File: src/rtl/seq_ctrl.sv
// Microcode sequencer: pc update, CALL/RET through an external registered return stack, HALT.
// pc latency 1 cycle; RET takes 2 cycles via RET_WAIT. stall freezes all state. Optional SEQ_CTRL_GUARD_EN adds the err/HALT stack guard.
module seq_ctrl #(
    parameter int WIDTH     = 8,
    parameter int DEPTH     = 4,
    parameter int START_ADR = 0
) (
    input  logic             clk,
    input  logic             rst_n,
    input  logic             op_vld,
    input  logic [2:0]       op,
    input  logic [WIDTH-1:0] target,
    input  logic             cond,
    input  logic             stall,
    output logic [WIDTH-1:0] pc,
    output logic             busy,
    output logic             halted,
    output logic             err,
    output logic             sub_push,
    output logic             sub_pop,
    output logic [WIDTH-1:0] push_adr,
    input  logic [WIDTH-1:0] pop_adr
);
    localparam int DW = $clog2(DEPTH + 1);

    localparam logic [2:0] OP_NEXT = 3'd0;
    localparam logic [2:0] OP_JUMP = 3'd1;
    localparam logic [2:0] OP_CALL = 3'd2;
    localparam logic [2:0] OP_RET  = 3'd3;
    localparam logic [2:0] OP_BRZ  = 3'd4;
    localparam logic [2:0] OP_HALT = 3'd5;

    typedef enum logic [1:0] {
        S_RUN      = 2'd0,
        S_RET_WAIT = 2'd1,
        S_HALT     = 2'd2
    } state_e;

    state_e           state_q, state_d;
    logic [WIDTH-1:0] pc_q, pc_d;
    logic [DW-1:0]    depth_q, depth_d;
    logic             err_d;
    logic             push_c, pop_c;
    logic [WIDTH-1:0] pc_inc;

    assign pc_inc = pc_q + WIDTH'(1);

    always_comb begin
        state_d = state_q;
        pc_d    = pc_q;
        depth_d = depth_q;
        err_d   = err;
        push_c  = 1'b0;
        pop_c   = 1'b0;
        if (!stall) begin
            case (state_q)
                S_RUN: begin
                    if (op_vld) begin
                        case (op)
                            OP_JUMP: pc_d = target;
                            OP_BRZ:  pc_d = cond ? pc_inc : target;
                            OP_CALL: begin
                                if (depth_q < DW'(DEPTH)) begin
                                    push_c  = 1'b1;
                                    pc_d    = target;
                                    depth_d = depth_q + DW'(1);
                                end else begin
`ifdef SEQ_CTRL_GUARD_EN
                                    err_d   = 1'b1;
                                    state_d = S_HALT;
`else
                                    pc_d    = target;
`endif
                                end
                            end
                            OP_RET: begin
                                if (depth_q != '0) begin
                                    state_d = S_RET_WAIT;
                                end else begin
`ifdef SEQ_CTRL_GUARD_EN
                                    err_d   = 1'b1;
                                    state_d = S_HALT;
`else
                                    pc_d    = pc_inc;
`endif
                                end
                            end
                            OP_HALT: state_d = S_HALT;
                            default: pc_d = pc_inc;
                        endcase
                    end
                end
                // The extra cycle lets the stack's registered top settle after the last push.
                S_RET_WAIT: begin
                    pc_d    = pop_adr;
                    pop_c   = 1'b1;
                    depth_d = depth_q - DW'(1);
                    state_d = S_RUN;
                end
                S_HALT:  state_d = S_HALT;
                default: state_d = S_RUN;
            endcase
        end
    end

    always_ff @(posedge clk or negedge rst_n) begin
        if (!rst_n) begin
            state_q <= S_RUN;
            pc_q    <= WIDTH'(START_ADR);
            depth_q <= '0;
        end else begin
            state_q <= state_d;
            pc_q    <= pc_d;
            depth_q <= depth_d;
        end
    end

`ifdef SEQ_CTRL_GUARD_EN
    logic err_q;
    always_ff @(posedge clk or negedge rst_n) begin
        if (!rst_n) begin
            err_q <= 1'b0;
        end else begin
            err_q <= err_d;
        end
    end
    assign err = err_q;
`else
    assign err = 1'b0;
`endif

    // Stack commands are gated by reset so they drop immediately on assertion.
    assign sub_push = push_c & rst_n;
    assign sub_pop  = pop_c & rst_n;
    assign pc       = pc_q;
    assign push_adr = pc_q;
    assign busy     = (state_q == S_RET_WAIT);
    assign halted   = (state_q == S_HALT);

endmodule

File: config.mk
export PLATFORM = asap7
export DESIGN_NAME = seq_ctrl
export DESIGN_NICKNAME = d
export VERILOG_FILES = /design/src/rtl/seq_ctrl.sv
export SDC_FILE = /design/constraint.sdc
export NUM_CORES = 1
export LEC_CHECK = 0
export BUFFER_PORTS_ARGS = -buffer_cell BUFx2_ASAP7_75t_R
export CORE_ASPECT_RATIO = 1.75
export CORE_MARGIN = 2
export CORE_UTILIZATION = 37
export CORNER = TC
export DETAILED_ROUTE_END_ITERATION = 16
export PLACE_DENSITY_LB_ADDON = 0.08
export SKIP_CTS_REPAIR_TIMING = 1
export SYNTH_ARGS = -nofsm -noshare
export SYNTH_HDL_FRONTEND = slang
export SYNTH_SLANG_ARGS = --single-unit
File: constraint.sdc
# times in ps, capacitances in fF
create_clock -name clk -period 546 [get_ports clk]
set_clock_uncertainty 5 [all_clocks]
set_input_delay 27.3 -clock clk [delete_from_list [all_inputs] [get_ports clk]]
set_output_delay 27.3 -clock clk [all_outputs]
set_load 5 [all_outputs]
==> impl_results.md, run 1 <==
* Critical-path maximum fanout at 11
* Worst flop-to-flop path endpoint: depth_q[2]$_DFFE_PN0P_
* Cell row count at 32
* Max incr delay on CP at 83 ps
* Setup Viol. Count Final at 0
* Grt ovf at 0
* Most frequent cell after synthesis: INVx1
* Worst Hold Path EP: state_q[0]$_DFFE_PN0P_
* Hold Crit Class: in -> reg
* DRT Pass-1 Iters at 3
* Final hold violation count at 0
* Minimum clock period at 337.0 ps
* DRC Markers at 0
* Hold Slack at 1.891 ps
* Inserted Diodes at 0
* Critical path's slowest cell: DFFASRHQNx1
* Rel. slew slack at 69.16%
* Gate Count Post-Synth at 130
* Tcrit/Tclk final at 61.71%
* WL per Instance at 1.925 um
* CTS tree: built
* Final HPWL DP at 374.7 um
* Crit path kind: reg -> out
* Avg Vias per Cell at 5.950
* Top cells by area, synth: DFFASRHQNx1 (29%), BUFx2 (5.1%), AO221x1 (4.3%), OA21x2 (4.2%), AND5x1 (4.1%)
* Largest net degree at the start of global routing at 16
* Crit. End Element: primary output
* Pwr Density at 8143 mW/mm2
* Htree depth at 1
* Async S/R FF share, synth at 100.0%
* Via count at 1428
* First-pass GRT wire length at 700 um
* Leakage at 14.18 nW
* RSZ-0062 raised after global routing: no
* Final GP Congestion at 0.5080
* Skew-Pair Late Insertion Delay at 43 ps
* CTS buffer count at 3
* Synth top area share at 28.91%
* Worst hold stages at 3
* Critical Path AT at 305 ps
* Top post-synthesis cells by count: INVx1 (15), DFFASRHQNx1 (13), BUFx2 (12)
* Final nets at 201
* Slew Limit Fails at 0
* Status: finished clean
* DR iter-0 viols at 44
* Share of cells above drive strength 1 at 45.45%
* Reg2Reg Setup Slack at 227 ps
* Yosys reg bits at 13
* Core area at 43.86 um2
* DIE AREA at 118.5 um2
* Startpoint Class: flip-flop
* Max-Cap Viols at 0
* IO Port Bufs at 43
* Crit path cell chain: INVx2 -> NAND2x1 -> INVx2 -> AND3x1 -> BUFx2
* Most Frequent Cell on Critical Path: INVx2
* Register-to-Register Path Depth at 6
* Antenna viol nets, final at 0
* GRT Util Overall at 4.558%
* Area Overhead vs Synth at 27.20%
* Die height at 12.98 um
* Register area share after synthesis at 28.91%
* Die W at 9.130 um
* Cell taking the most area after synthesis: DFFASRHQNx1
* CTS root buf: BUFx2
* Dominant synthesized flop cell: DFFASRHQNx1
* I/O Pins at 45
* CTS clk-pin slew, worst paths at 28 ps
* Setup TNS at 0 ps
* Aggregate routed wire length at 462 um
* Vias in the first global route at 1368
* Data required time of the worst path at 514 ps
* Slew at the pin closest to its max-slew limit at 98.70 ps
* VDD IR max at 0.002608 V
* Reg-to-reg startpoint: state_q[0]$_DFFE_PN0P_
* Yosys Warn Count at 1
* Post-synth cell types at 37
* Fmax at 2968 MHz
* Syn_area_per_cell at 0.1311 um2
* Initial Utilization at 38.86%
* Num Clock Sinks at 13
* Hold Startpoint: stall
* Clock Path Buffers at 2
* Mapped Area at 17.04 um2
where the power goes:
group / internal [mW] / total [mW] / leakage, nW / switching [mW]
clock network: 0.00746 / 0.0177 / 0.273 / 0.0102
registers: 0.0408 / 0.0563 / 2.25 / 0.0155
logic: 0.0467 / 0.103 / 11.7 / 0.0559
total: 0.0949 / 0.177 / 14.2 / 0.0816
layout by cell type, fill, tap and decap left out, types with 5 or more instances in the layout:
cell,count
BUFx2,50
INVx1,15
DFFASRHQNx1,13
TIEHIx1,13
NAND2x1,7
OA21x2,7
AND5x1,6
OR3x1,6
AND3x1,5
AO221x1,5
metrics by stage:
stage          instance area (um2)  total power, mW  worst slack [ps]  utilization, %  instances
2_1_floorplan                17.57           0.1436             277.1               -        142
3_5_place_dp                 21.17           0.1601             232.9           48.27        233
6_report                     21.68           0.1765             209.0           49.43        240
5_1_grt                      21.68           0.1836             197.9           49.43        240
3_3_place_gp                 21.17           0.1603             241.6           48.27        233
4_1_cts                      21.46           0.1775             210.1           48.94        237
kinds of logic (layout without fill, tap and decap cells):
family	count (synthesis)	in the layout	synth area share, %
other	2	14	0.5133
DFF	13	13	28.91
AOI/OAI and AO/OA	32	32	25.24
buffers and inverters	33	67	12.75
and+or+nand+nor	44	44	26.78
xor gates and xnor gates	6	6	5.817
layout make-up:
class / instances / area, um2
inverter: 17 / 0.7727
sequential: 13 / 4.928
tap: 64 / 1.866
fill: 271 / 22.18
clock buffer: 4 / 0.2916
multi-input combinational: 82 / 9.856
tie: 14 / 0.6124
timing repair buffer: 46 / 3.353
state kept, by name, summed over array words and instances, names as in the netlist:
register / count
pc: 8
depth_q: 3
state_q: 2
metal layers:
metal,share of wire [%],vias up,wire [um],global-route usage (%)
M1,-,538,-,-
M2,34,789,159,8.297
M3,52,81,238,10.11
M4,8.9,20,41,2.093
M5,4.5,0,21,1.473
M6,0,0,0,0
M7,0,-,0,0
critical path, delay by kind of cell (launching register included):
kind | cells | cell delay, ps
and+or+nand+nor | 2 | 82
buffers and inverters | 3 | 92
DFF | 1 | 83
worst max-delay path by stage:
| stage | startpoint | to | slack [ps] | cells past startpoint |
|---|---|---|---|---|
| 2_1_floorplan | depth_q[0]$_DFFE_PN0P_ | pc[1]$_DFFE_PN0P_ | 277 | 5 |
| 3_3_place_gp | state_q[0]$_DFFE_PN0P_ | depth_q[2]$_DFFE_PN0P_ | 242 | 6 |
| 3_5_place_dp | state_q[0]$_DFFE_PN0P_ | depth_q[2]$_DFFE_PN0P_ | 233 | 6 |
| 4_1_cts | state_q[0]$_DFFE_PN0P_ | sub_pop | 210 | 5 |
| 5_1_grt | state_q[0]$_DFFE_PN0P_ | sub_pop | 198 | 5 |
| 6_report | state_q[0]$_DFFE_PN0P_ | sub_pop | 209 | 5 |
Power figures use the tool's default switching activity.
==> inputs of run 2 (changes only) <==
==> constraint.sdc (replaced) <==
# times in ps, capacitances in fF
create_clock -name clk -period 278 [get_ports clk]
set_clock_uncertainty 5 [all_clocks]
set_input_delay 13.9 -clock clk [delete_from_list [all_inputs] [get_ports clk]]
set_output_delay 13.9 -clock clk [all_outputs]
set_load 5 [all_outputs]
==> run 2 against run 1 <==
  * Non-clock buffer count grew 18
  * Sequential share of layout area down 1.6 points
  * Global-route usage is 0.19 points higher
  * Clock-buffer cell count is the same
  * Setup slack worse by 200 ps
  * Via count grew 3.3%
  * Clock power increased by 97%
  * Worst hold slack worse by 0.36 ps
  * Power grew 110%
  * Sequential cell count did not move
  * Routed wire length grew 4.3%
  * Critical path type is now reg -> reg
==> impl_results.md, run 2 (synthesis results as in run 1) <==
* DRC Markers at 0 (unchanged)
* Crit. End Element: flip-flop
* Rel. slew slack at 72.65% (+3.5 points)
* Critical path's slowest cell: DFFASRHQNx1
* Pwr Density at 15850 mW/mm2 (+95%)
* Crit path max-delay family: simple AND/OR/NAND/NOR gates
* Core area at 43.86 um2 (unchanged)
* Minimum clock period at 273.7 ps
* DR iter-0 viols at 17 (-61%)
* Setup TNS at 0 ps (unchanged)
* Leakage at 17.15 nW (+21%)
* Inserted Diodes at 0 (unchanged)
* CTS buffer count at 3 (unchanged)
* Final hold violation count at 0 (unchanged)
* I/O Pins at 45 (unchanged)
* CTS tree: built
* Via count at 1475 (+3.3%)
* Final nets at 219 (+9.0%)
* Num Clock Sinks at 13 (unchanged)
* Area Overhead vs Synth at 37.13%
* Commonest non-fill, non-tap cell in the layout: BUFx2
* Startpoint Class: flip-flop
* Cell row count at 32 (unchanged)
* Aggregate routed wire length at 482 um (+4.3%)
* Layout Cells excl Fill at 258 (+7.5%)
* Slew at the pin closest to its max-slew limit at 87.52 ps (-11.18 ps)
* Reg2Reg Setup Slack at 4 ps (-223 ps)
* M2 WL at 168 um (+5.7%)
* Data required time of the worst path at 300 ps (-213 ps)
* Commonest non-fill, non-tap cells in the layout: BUFx2 (51), BUFx3 (16), INVx1 (15)
* RSZ-0062 raised after global routing: yes
* Final HPWL DP at 396.3 um (+5.8%)
* Setup Viol. Count Final at 0 (unchanged)
* Skew-Pair Late Insertion Delay at 43 ps (about the same)
* Critical Path AT at 296 ps (-9 ps)
* VDD IR max at 0.004779 V (+83%)
* Hold Slack at 1.527 ps (-0.3632 ps)
* Vias in the first global route at 1458 (+6.6%)
* Crit path cell chain: NAND2x1 -> OR5x1 -> NAND3x1 -> AO21x1 -> OA22x2
* Initial Utilization at 38.86% (unchanged)
* Max FFs per register at 8 (unchanged)
* WL per Instance at 1.868 um (-2.9%)
* Htree depth at 1 (unchanged)
* Share of cells above drive strength 1 at 51.55% (+6.1 points)
* CP bufs+invs at 0 (-3)
* GRT Util Overall at 4.752% (+0.19 points)
* Antenna viol nets, final at 0 (unchanged)
* CTS clk-pin slew, worst paths at 28 ps (about the same)
* Slew Limit Fails at 0 (unchanged)
* Core Util, Final at 53.29% (+3.9 points)
* M4 wire len at 40 um (-2.4%)
* Critical-path maximum fanout at 9 (-2)
* Largest net degree at the start of global routing at 16 (unchanged)
* DIE AREA at 118.5 um2 (unchanged)
* Fmax at 3653 MHz
* Grt ovf at 0 (unchanged)
* Die W at 9.130 um (unchanged)
* Status: finished clean
* Tcrit/Tclk final at 98.46%
* Hold Crit Class: in -> reg
* Avg Vias per Cell at 5.717 (-3.9%)
* Max-Cap Viols at 0 (unchanged)
* Clock Path Buffers at 2 (unchanged)
* CTS root buf: BUFx2
* Crit path kind: reg -> reg
* IO Port Bufs at 43 (unchanged)
* M3 wire length at 252 um (+5.9%)
* Final GP Congestion at 0.5150 (+1.4%)
* First-pass GRT wire length at 725 um (+3.6%)
* DRT Pass-1 Iters at 4 (+1)
* Placed cell count at 246 (+5.6%)
* Die height at 12.98 um (unchanged)
* Max incr delay on CP at 76 ps (-7 ps)
[run 2: cell count changes in the layout (fill, tap and decap cells not counted), sizes merged]
cell	before	now
BUF	50	68
[run 2: layout make-up]
cell class              count  area, um2
fillers                   262      20.48
multi-input cells          82      9.929
repair buffers             64      4.972
flip-flops and latches     13      4.928
well taps                  64      1.866
inverters                  17     0.7727
tie cells                  14     0.6124
clock buffers               4     0.2916
[run 2: power breakdown]
part | switching (mW) | total, mW | internal (mW)
registers | 0.0154 | 0.0953 | 0.0799
clock network | 0.0203 | 0.0349 | 0.0147
logic | 0.129 | 0.240 | 0.111
[run 2: per-stage QoR]
stage / setup slack, ps / power, mW / instance area [um2]
final: 4.277 / 0.3705 / 23.37
after global routing: -3.881 / 0.3861 / 23.37
after floorplan: 9.113 / 0.2820 / 17.57
after global placement: 12.99 / 0.3359 / 22.37
after detailed placement: 10.02 / 0.3369 / 22.37
after CTS: -6.383 / 0.3712 / 22.66
[run 2: per-layer routing]
metal / share of wire [%] / vias up / GRT usage [%]
M1: - / 574 / -
M2: 35 / 796 / 8.321
M3: 52 / 83 / 10.69
M4: 8.3 / 22 / 2.226
M5: 4.6 / 0 / 1.679
M6: 0 / 0 / 0
M7: 0 / - / 0
[run 2: final timing paths]
check,start,endpoint,depth (start not counted)
setup / recovery,state_q[0]$_DFFE_PN0P_,pc[1]$_DFFE_PN0P_,5
hold / removal,pop_adr[6],pc[6]$_DFFE_PN0P_,4
setup reg to reg,state_q[0]$_DFFE_PN0P_,pc[1]$_DFFE_PN0P_,5
hold reg to reg,pc[6]$_DFFE_PN0P_,pc[6]$_DFFE_PN0P_,1
max in group asynchronous,rst_n,pc[1]$_DFFE_PN0P_,3
min in group asynchronous,rst_n,state_q[1]$_DFFE_PN0P_,3
[run 2: worst register-to-register path, stage by stage, from the launching register on]
cell and delay (ps):
DFFASRHQNx1 76, NAND2x1 17, OR5x1 60, NAND3x1 50, AO21x1 29, OA22x2 22
==> inputs of run 3 (changes only) <==
--- a/config.mk
+++ b/config.mk
@@ -12,7 +12,9 @@
 export CORNER = TC
 export DETAILED_ROUTE_END_ITERATION = 16
 export PLACE_DENSITY_LB_ADDON = 0.08
+export SETUP_SLACK_MARGIN = 10.0
 export SKIP_CTS_REPAIR_TIMING = 1
+export SKIP_LAST_GASP = 1
 export SYNTH_ARGS = -nofsm -noshare
 export SYNTH_HDL_FRONTEND = slang
 export SYNTH_SLANG_ARGS = --single-unit
==> run 3 against run 2 <==
  * Utilization is 2.2 points higher
  * Cell count is 2.7% higher
  * Clock power hardly changed
  * Combinational power is 3% higher
  * Routed wire length is 2.5% higher
  * Sequential cell count stayed put
  * Register-to-register slack better by 3 ps
==> impl_results.md, run 3 (synthesis results as in run 1) <==
* Max-Cap Viols at 0 (unchanged)
* Vias in the first global route at 1458 (unchanged)
* Grt ovf at 0 (unchanged)
* Commonest non-fill, non-tap cells in the layout: BUFx2 (50), BUFx3 (22), INVx1 (15)
* Rel. slew slack at 71.91% (-0.74 points)
* Slew at the pin closest to its max-slew limit at 89.89 ps (+2.369 ps)
* Final std cell area, no fill at 24.35 um2 (+4.2%)
* DR iter-0 viols at 28 (+11)
* Sw Ratio at 44.21% (-0.21 points)
* Slew Limit Fails at 0 (unchanged)
* Clock Path Buffers at 2 (unchanged)
* Antenna viol nets, final at 0 (unchanged)
* Final GP Congestion at 0.5150 (unchanged)
* Tcrit/Tclk final at 97.21% (-1.3 points)
* M3 wire length at 258 um (+2.4%)
* M4 wire len at 46 um (+15%)
* Final hold violation count at 0 (unchanged)
* M2 WL at 166 um (-1.2%)
* Initial Utilization at 38.86% (unchanged)
* Hold Startpoint: pop_adr[6]
* M4 usage at 2.226% (unchanged)
* Crit path cell chain: NAND2x1 -> OR5x1 -> AND3x4 -> AND3x1 -> AO221x2
* Layout Cells excl Fill at 265 (+2.7%)
* Flop pwr share at 25.0% (-0.7 points)
* CTS clk-pin slew, worst paths at 28 ps (about the same)
* Critical path's slowest cell: DFFASRHQNx1
* Status: finished clean
* Net switching power at 0.1669 mW (+1.4%)
* CTS tree: built
* Core area at 43.86 um2 (unchanged)
* Startpoint Class: flip-flop
* I/O Pins at 45 (unchanged)
* Skew-Pair Late Insertion Delay at 43 ps (about the same)
* Combinational Power Share at 65.7% (+0.8 points)
* VDD IR max at 0.004712 V (-1.4%)
* Die height at 12.98 um (unchanged)
* Hold Slack at 0.9781 ps (-0.5493 ps)
* Data required time of the worst path at 315 ps (+15 ps)
* Htree depth at 1 (unchanged)
* Inserted Diodes at 0 (unchanged)
* Internal at 0.2105 mW (+2.2%)
* Max incr delay on CP at 76 ps (about the same)
* Final nets at 226 (+3.2%)
* PnR worst setup slack at 7.761 ps (+3.484 ps)
* IO Port Bufs at 43 (unchanged)
* Num Clock Sinks at 13 (unchanged)
* Reg-to-reg startpoint: state_q[0]$_DFFE_PN0P_
* Die W at 9.130 um (unchanged)
* DIE AREA at 118.5 um2 (unchanged)
* Aggregate routed wire length at 494 um (+2.5%)
* CTS root buf: BUFx2
* Critical Path AT at 308 ps (+12 ps)
* Crit. End Element: flip-flop
* Share of cells above drive strength 1 at 53.73% (+2.2 points)
* Core Util, Final at 55.52% (+2.2 points)
* Power Total at 0.3774 mW (+1.9%)
* Hold Crit Class: in -> reg
* Via count at 1530 (+3.7%)
* CTS buffer count at 3 (unchanged)
* Minimum clock period at 270.2 ps (-3.484 ps)
* Fmax at 3700 MHz (+1.3%)
* Area Overhead vs Synth at 42.86%
* Commonest non-fill, non-tap cell in the layout: BUFx2
* M3 Use GR at 10.69% (unchanged)
* GR peak layer: M3
* Setup TNS at 0 ps (unchanged)
* RSZ-0062 raised after global routing: yes
* WL per Instance at 1.864 um (-0.22%)
* Placed cell count at 246 (unchanged)
* Final HPWL DP at 396.3 um (unchanged)
* Critical-path maximum fanout at 7 (-2)
* M2 GRT Util at 8.321% (unchanged)
* Pwr Density at 15500 mW/mm2 (-2.2%)
* Avg Vias per Cell at 5.774 (+0.99%)
* Clock network fraction of total power at 9.3% (about the same)
* Largest net degree at the start of global routing at 16 (unchanged)
* Pre-CTS setup slack at 10.02 ps (unchanged)
* Setup Viol. Count Final at 0 (unchanged)
* Crit path from: state_q[0]$_DFFE_PN0P_
* Leakage at 18.97 nW (+11%)
* Cell row count at 32 (unchanged)
* DRT Pass-1 Iters at 4 (unchanged)
* Dpl cell area at 22.37 um2 (unchanged)
* GRT Util Overall at 4.752% (unchanged)
* Max FFs per register at 8 (unchanged)
* Crit path kind: reg -> reg
* First-pass GRT wire length at 725 um (unchanged)
* DRC Markers at 0 (unchanged)
-- run 3: cell types whose count changed in the layout (fill, tap and decap cells not counted), sizes merged --
cell,delta
BUF,+7
-- run 3: area by class of cell --
class                   count  area, um2
fillers                   267      19.51
clock buffers               4     0.2916
tie cells                  14     0.6124
repair buffers             71      5.715
flip-flops and latches     13      4.928
inverters                  17     0.7727
well taps                  64      1.866
multi-input cells          82      10.16
-- run 3: worst max-delay path, delay by kind of cell (launching register included) --
family	cells	cell delay, ps
AND/OR/NAND/NOR	4	153
flip-flops	1	76
AO/OA/AOI/OAI	1	34
-- run 3: layer usage --
layer / share of wire [%] / vias up
M1: - / 587
M2: 34 / 826
M3: 52 / 95
M4: 9.3 / 22
M5: 4.7 / 0
M6: 0 / 0
M7: 0 / -
-- run 3: power by group through the flow --
| stage | Sequential, mW | Combinational, mW | Clock [mW] |
|---|---|---|---|
| final | 0.0944 | 0.248 | 0.0352 |
| after floorplan | 0.104 | 0.178 | 0 |
| after CTS | 0.0958 | 0.240 | 0.0352 |
| after detailed placement | 0.0975 | 0.239 | 0 |
| after global placement | 0.0974 | 0.238 | 0 |
| after global routing | 0.0962 | 0.259 | 0.0378 |
-- run 3: path summary, 6_finish.rpt --
check / endpoint / slack (ps) / cells past startpoint
worst max-delay path: pc[0]$_DFFE_PN0P_ / 8 / 5
worst min-delay path: pc[6]$_DFFE_PN0P_ / 1 / 4
worst max register to register: pc[0]$_DFFE_PN0P_ / 8 / 5
worst min register to register: pc[6]$_DFFE_PN0P_ / 64 / 1
max in group asynchronous: pc[1]$_DFFE_PN0P_ / 244 / 3
min in group asynchronous: pc[6]$_DFFE_PN0P_ / 2 / 3
